--- src/rtl/event_index_encoder.sv ---
// Converts multi-hot event pulses into a stream of indices, one per event,
// behind a valid/ready output slot, with fixed-priority or round-robin arbitration.
module event_index_encoder #(
   parameter int unsigned WIDTH = 8,
   parameter int unsigned IDX_W = 3,
   parameter bit          RR    = 1'b0
) (
   input  logic             clk,
   input  logic             rst_n,
   input  logic [WIDTH-1:0] evt_in,
   input  logic             clr,
   output logic [IDX_W-1:0] idx_out,
   output logic             idx_valid,
   input  logic             idx_ready,
   output logic [WIDTH-1:0] pending,
   output logic             ovf
);

   logic [WIDTH-1:0] r_pending;
   logic [IDX_W-1:0] r_idx;
   logic             r_valid;
   logic             r_ovf;
   logic [IDX_W-1:0] r_ptr;

   logic             w_slot_free;
   logic [IDX_W-1:0] w_start;
   logic [IDX_W-1:0] w_cand;
   logic [IDX_W-1:0] w_sel;
   logic             w_found;
   logic             w_load;
   logic [WIDTH-1:0] w_load_mask;
   logic [WIDTH-1:0] w_pending_next;
   logic             w_drop;

   assign w_slot_free = !r_valid || idx_ready;
   assign w_start     = RR ? r_ptr : '0;

   // Scan pending from the start point, wrapping; first set bit wins.
   always_comb begin
      w_sel   = '0;
      w_found = 1'b0;
      w_cand  = '0;
      for (int i = 0; i < int'(WIDTH); i++) begin
         w_cand = w_start + IDX_W'(i);
         if (!w_found && r_pending[w_cand]) begin
            w_sel   = w_cand;
            w_found = 1'b1;
         end
      end
   end

   assign w_load         = w_slot_free && w_found;
   assign w_load_mask    = w_load ? (WIDTH'(1) << w_sel) : '0;
   // A new event on the bit being loaded re-arms it instead of overflowing.
   assign w_pending_next = (r_pending & ~w_load_mask) | evt_in;
   assign w_drop         = |(evt_in & r_pending & ~w_load_mask);

   always_ff @(posedge clk or negedge rst_n) begin
      if (!rst_n) begin
         r_pending <= '0;
         r_idx     <= '0;
         r_valid   <= 1'b0;
         r_ovf     <= 1'b0;
         r_ptr     <= '0;
      end else if (clr) begin
         r_pending <= '0;
         r_idx     <= '0;
         r_valid   <= 1'b0;
         r_ovf     <= 1'b0;
         r_ptr     <= '0;
      end else begin
         r_pending <= w_pending_next;
         if (w_drop) begin
            r_ovf <= 1'b1;
         end
         if (w_slot_free) begin
            r_valid <= w_load;
            if (w_load) begin
               r_idx <= w_sel;
               if (RR) begin
                  r_ptr <= w_sel + IDX_W'(1);
               end
            end
         end
      end
   end

   assign idx_out   = r_idx;
   assign idx_valid = r_valid;
   assign pending   = r_pending;
   assign ovf       = r_ovf;

endmodule

--- config.mk ---
export PLATFORM = ihp-sg13g2
export DESIGN_NAME = event_index_encoder
export DESIGN_NICKNAME = d
export VERILOG_FILES = /design/src/rtl/event_index_encoder.sv
export SDC_FILE = /design/constraint.sdc
export NUM_CORES = 1
export LEC_CHECK = 0
export ABC_AREA = 1
export ABC_CLOCK_PERIOD_IN_PS = 1450
export BUFFER_PORTS_ARGS = -buffer_cell sg13g2_buf_2
export CAP_MARGIN = 20
export CELL_PAD_IN_SITES_DETAIL_PLACEMENT = 2
export CELL_PAD_IN_SITES_GLOBAL_PLACEMENT = 2
export CORE_MARGIN = 20
export CORE_UTILIZATION = 25
export CTS_CLUSTER_DIAMETER = 40
export DETAILED_ROUTE_END_ITERATION = 7
export GPL_ROUTABILITY_DRIVEN = 0
export PLACE_DENSITY = 0.69
export SLEW_MARGIN = 20
export SYNTH_ARGS = -nofsm -noshare
export SYNTH_HDL_FRONTEND = slang
export SYNTH_SLANG_ARGS = --single-unit
--- constraint.sdc ---
create_clock -name clk -period 1.45 [get_ports clk]
set_clock_uncertainty 0.15 [all_clocks]
set_input_delay 0.0725 -clock clk [delete_from_list [all_inputs] [get_ports clk]]
set_output_delay 0.0725 -clock clk [all_outputs]
set_load 0.02 [all_outputs]
==> summary.txt, run 1 <==
Worst setup path
  • Crit path required time: 1.36 ns
  • Arrival time of the worst setup path: 1.26 ns
  • Crit path cell chain: nor2_1, nand3_1, nand3_1, a21oi_1, nor2_1, dlygate4sd3_1
  • CP max stage delay: 0.36 ns
  • Setup CP Type: register to register
  • Reg2Reg Setup Slack: 0.11 ns
  • Worst Setup Start Kind: register
  • Slowest-stage cell, CP: dlygate4sd3_1
  • Cells on worst reg2reg path: 6
  • Worst r2r src: pending[6]
  • Critical path capture point type: register
  • Max Fanout on Critical Path: 5
  • Crit Reg-Reg Endpoint: pending[4]

Hold path
  • Worst min path class: primary input to register
  • Hold endpoint: idx_valid
  • Hold Startpoint: idx_ready
  • Min-Delay Path Depth: 3

Clock network
  • H-tree Lvls: 1
  • Worst skew pair latency: 0.18 ns
  • CTS tree: built
  • Clock root cell: buf_4
  • Clock Pin Slew Worst Setup and Hold Paths: 0.05 ns
  • # clock sinks: 13
  • Cts bufs inserted: 3
  • Clock buffer depth: 2

Timing
  • Final worst path period need: 1.34 ns
  • Hold Violations, Final: 0
  • Hold slack: 0.0221 ns
  • Slew HR: 91.4%
  • Fin. max-slew vios: 0
  • Worst-margin pin slew: 0.214 ns
  • F_max: 744 MHz
  • Final period util: 92.7%
  • Max-fanout violation count: 0
  • Final setup vio count: 0

Finish
  • Most frequent cells in the layout: buf_2, nand2_1, nor2_1
  • N_diodes: 0
  • Final #Nets: 153
  • Final instance area: 1800 µm²
  • Area delta synth->final: 37.1%
  • Commonest non-fill, non-tap cell in the layout: buf_2
  • Share of layout cells above drive strength 1: 25.0%
  • Layout Utilization: 36.8%

GRT
  • Congestion Overflow GR: 0
  • Pin count of the biggest net entering global routing: 8
  • Initial antenna violation count: 0
  • First-pass GRT wire length: 5.31 mm
  • Global Route Usage Sum: 3.85%
  • Vias in the first global route: 839

Floorplanning
  • Die width: 113 µm
  • Die Ht: 113 µm
  • Core Region: 4900 µm²
  • Initial Util: 26.9%
  • Tap cells: 0
  • Die ar.: 12700 µm²
  • # rows: 18
  • Ports: 25

Synth
  • Mapped Avg Cell Area: 13.6 µm²
  • Yosys cell types: 14
  • Syn_nets: 109
  • Yosys reg bits: 13
  • Mapped cell area: 1320 µm²
  • Synth warn: 1
  • Sequential area share after synthesis: 48.4%
  • Mapped Cells: 97

Power and ir drop
  • Lkg Pwr: 197 nW
  • Pwr dens: 473 nW/µm²
  • Peak VDD IR: 2.57 mV

Place
  • Dpl hpwl: 2.75 mm
  • Post-DP Area: 1540 µm²
  • Port Buf Inserts: 24

Route
  • DRT iter0 DRCs: 28
  • Via count: 745
  • DRT Pass-1 Iters: 4
  • DR vias/cell: 5.32
  • Avg WL per Cell: 24.2 µm
  • Antenna viol nets, final: 0
  • Routed wl Metal4: 18 µm
  • Wire length on Metal3: 1.45 mm
  • Top Layer Used: Metal4
  • Drt drc: 0
  • WL final: 3.38 mm
  • Metal2 wire length: 1.92 mm

Run
  • Maxcap violations: 0

Status
  • Outcome: complete, no violations
[timing repair]
action                     4_1_cts  5_1_grt
setup endpoints to repair        0        2
gates resized for setup          0        2
setup buffers                    0        2
hold buffers                    12        0
hold endpoints to repair        17        0
[through the flow]
step	power, mW	setup WS (ns)	std cells	setup TNS (ns)
after global routing	0.895	-0.00652	140	-0.00652
after global placement	0.674	0.191	122	0
final	0.853	0.106	140	0
after floorplan	0.616	0.286	97	0
after detailed placement	0.677	0.147	122	0
after CTS	0.861	0.0865	138	0
[power by group]
group | internal [mW] | switching [mW]
clock network | 0.0786 | 0.0825
registers | 0.515 | 0.0177
logic | 0.0717 | 0.0877
[cells in the mapped netlist]
master / count / area [µm²]
a21oi_1: 11 / 99.8
and3_1: 1 / 12.7
buf_1: 1 / 7.26
dfrbpq_1: 13 / 637
inv_1: 12 / 65.3
nand2_1: 16 / 116
nand2_2: 2 / 21.8
nand2b_2: 1 / 14.5
nand3_1: 14 / 127
nor2_1: 15 / 109
nor2_2: 3 / 32.7
nor2b_1: 3 / 27.2
nor3_1: 1 / 9.07
o21ai_1: 4 / 36.3
[layout make-up]
cell class                 count  area [µm²]
multi-input combinational     71         606
fill                         360        3100
clock buffer                   3        43.5
inverter                      12        65.3
timing repair buffer          40         443
clock inverter                 1        5.44
sequential                    13         640
[sequential cells by signal, summed over array words and instances, names as in the netlist]
name       count
idx_valid      1
pending        8
ovf            1
idx_out        3
[how the worst max path moves through the flow]
| stage | from | end | slack [ns] |
|---|---|---|---|
| 2_1_floorplan | pending[0] | ovf | 0.29 |
| 3_3_place_gp | pending[0] | ovf | 0.19 |
| 3_5_place_dp | pending[0] | ovf | 0.15 |
| 4_1_cts | pending[0] | pending[4] | 0.09 |
| 5_1_grt | pending[6] | pending[4] | -0.007 |
| 6_report | pending[6] | pending[4] | 0.11 |
[worst max-delay path: cells and delay by family (launching register included)]
| family | cells | cell delay, ns |
|---|---|---|
| and+or+nand+nor | 4 | 0.42 |
| AOI/OAI and AO/OA | 1 | 0.08 |
| buffers and inverters | 1 | 0.36 |
| DFF | 1 | 0.22 |
[metal layers]
metal,up-vias,global-route usage (%)
Metal5,-,0
Metal4,0,0
Metal3,8,5.77
Metal2,324,10.2
Metal1,413,-
[cell families (layout without fill, tap and decap cells)]
family	count (synthesis)	count (layout)	synth area share (%)
simple gates	56	56	35.7
flops	13	13	48.4
buf+inv	13	56	5.52
compound gates	15	15	10.3
Power figures use the tool's default switching activity.
==> run 2, diff against run 1 <==
GPL_TIMING_DRIVEN = 0   (was not set)
==> run 2 against run 1 <==
  * Critical endpoint is now ovf
  * First-iteration DRC count shrank 39%
  * Largest power group unchanged
  * Total power fell by 1.0%
  * Fmax is 2.6% higher
==> summary.txt, run 2 (synthesis results as in run 1) <==
Worst setup path
  • Slowest-stage cell, CP: dfrbpq_1
  • Worst r2r src: pending[4]
  • Crit Reg-Reg Endpoint: ovf
  • Reg2Reg Setup Slack: 0.14 ns (+0.03 ns)
  • Setup CP Type: register to register
  • Worst Setup SP: pending[4]
  • Crit path cell chain: nor2_1, nand3_1, nand2_1, nand2_2, nand2_1, nand2_1, nor2_1, nor2_1, nand3_1, nor2b_1, nor2b_1
  • Critical path capture point type: register
  • CP max stage delay: 0.24 ns (-0.12 ns)
  • Max Fanout on Critical Path: 5 (unchanged)
  • Worst Setup Start Kind: register
  • Arrival time of the worst setup path: 1.22 ns (-0.04 ns)
  • Crit path required time: 1.36 ns (about the same)
  • Cells on worst reg2reg path: 11 (+5)

Clock network
  • Cts bufs inserted: 3 (unchanged)
  • H-tree Lvls: 1 (unchanged)
  • CTS tree: built
  • Worst skew pair latency: 0.18 ns (about the same)
  • # clock sinks: 13 (unchanged)
  • Clock buffer depth: 2 (unchanged)
  • Clock Pin Slew Worst Setup and Hold Paths: 0.05 ns (about the same)
  • Clock root cell: buf_4

Route
  • Avg WL per Cell: 24.0 µm (-0.74%)
  • DRT iter0 DRCs: 17 (-39%)
  • Via count: 736 (-1.2%)
  • Drt drc: 0 (unchanged)
  • WL final: 3.31 mm (-2.2%)
  • DRT Pass-1 Iters: 4 (unchanged)
  • DR vias/cell: 5.33 (+0.22%)
  • Antenna viol nets, final: 0 (unchanged)

Run
  • Maxcap violations: 0 (unchanged)

Status
  • Outcome: complete, no violations

Place
  • Dpl hpwl: 2.67 mm (-2.7%)
  • Port Buf Inserts: 24 (unchanged)
  • Post-DP Area: 1550 µm² (+0.94%)

Power and ir drop
  • Peak VDD IR: 1.78 mV (-31%)
  • Lkg Pwr: 198 nW (+0.49%)
  • Pwr dens: 479 nW/µm² (+1.1%)

Floorplanning
  • Die ar.: 12700 µm² (unchanged)
  • Tap cells: 0 (unchanged)
  • Initial Util: 26.9% (unchanged)
  • Ports: 25 (unchanged)
  • Core Region: 4900 µm² (unchanged)
  • # rows: 18 (unchanged)
  • Die Ht: 113 µm (unchanged)
  • Die width: 113 µm (unchanged)

Finish
  • Area delta synth->final: 34.2%
  • Final instance area: 1770 µm² (-2.1%)
  • Share of layout cells above drive strength 1: 26.1% (+1.1 points)
  • Commonest non-fill, non-tap cell in the layout: buf_2
  • Most frequent cells in the layout: buf_2, nand2_1, nor2_1, nand3_1, inv_1
  • Final #Nets: 151 (-1.3%)
  • N_diodes: 0 (unchanged)
  • Largest register FFs: 8 (unchanged)

Timing
  • F_max: 763 MHz (+2.6%)
  • Setup TNS: 0 ns (unchanged)
  • Max-fanout violation count: 0 (unchanged)
  • Final worst path period need: 1.31 ns (-0.0339 ns)
  • Slew HR: 90.0% (-1.4 points)
  • Final setup vio count: 0 (unchanged)
  • Worst-margin pin slew: 0.251 ns (+0.0362 ns)
  • Hold Violations, Final: 0 (unchanged)
  • Final period util: 90.4% (-2.3 points)
  • Fin. max-slew vios: 0 (unchanged)
  • RSZ-0062 raised after global routing: false

GRT
  • Congestion Overflow GR: 0 (unchanged)
  • Global Route Usage Sum: 3.76% (-0.091 points)
  • First-pass GRT wire length: 5.18 mm (-2.6%)
  • Vias in the first global route: 822 (-2.0%)
  • Pin count of the biggest net entering global routing: 9 (+1)
  • Initial antenna violation count: 0 (unchanged)

Hold path
  • Hold Startpoint: idx_ready
  • Min-Delay Path Depth: 3 (unchanged)
  • Hold endpoint: idx_valid
  • Worst min path class: primary input to register
==> run 2: cell count changes in the layout (fill, tap and decap cells not counted), sizes merged <==
cell	change
dlygate4sd3	-3
buf	+1
==> run 2: layout make-up <==
| type | instances | area, µm² |
|---|---|---|
| Multi-Input combinational cell | 71 | 610 |
| Sequential cell | 13 | 640 |
| Fill cell | 366 | 3130 |
| Timing Repair Buffer | 37 | 394 |
| Inverter | 12 | 65.3 |
| Clock buffer | 3 | 43.5 |
| Buffer | 1 | 7.26 |
| Clock inverter | 1 | 5.44 |
==> run 2: worst max path at each step <==
| stage | slack [ns] | cells past startpoint | to |
|---|---|---|---|
| 2_1_floorplan | 0.29 | 10 | ovf |
| 3_3_place_gp | 0.11 | 10 | ovf |
| 3_5_place_dp | 0.07 | 10 | ovf |
| 4_1_cts | 0.06 | 10 | ovf |
| 5_1_grt | 0.02 | 10 | ovf |
| 6_report | 0.14 | 11 | ovf |
==> run 2: power breakdown <==
group	total (mW)	internal [mW]	switching, mW
sequential	0.533	0.515	0.0181
combinational	0.154	0.0664	0.0878
clock	0.157	0.0785	0.0785
total	0.845	0.660	0.184
==> run 2: worst max-delay path: cells and delay by family, from the launching register on <==
kind / cells / cell delay (ns)
DFF: 1 / 0.24
and+or+nand+nor: 11 / 0.80
==> run 2: metrics by stage <==
stage | total power, mW | hold WS (ns) | cells | utilization, % | setup slack [ns]
after floorplan | 0.616 | 0.0170 | 97 | - | 0.286
after global placement | 0.673 | 0.0862 | 121 | 31.3 | 0.107
after detailed placement | 0.680 | 0.0962 | 124 | 31.7 | 0.0709
after CTS | 0.853 | 0.0304 | 137 | 35.7 | 0.0623
after global routing | 0.885 | 0.0447 | 138 | 36.0 | 0.0248
final | 0.845 | 0.0320 | 138 | 36.0 | 0.139
==> run 2: metal layers <==
| layer | wire length, µm | vias up | track usage, % |
|---|---|---|---|
| Metal1 | - | 403 | - |
| Metal2 | 1760 | 328 | 9.44 |
| Metal3 | 1500 | 5 | 6.03 |
| Metal4 | 48 | 0 | 0 |
| Metal5 | 0 | - | 0 |
==> run 2: repair_timing <==
action | CTS | global route
hold endpoints to repair | 13 | 0
gates resized for setup | 0 | 3
hold buffers | 9 | 0
endpoints found under the setup margin | 0 | 1
setup buffers | 0 | 1
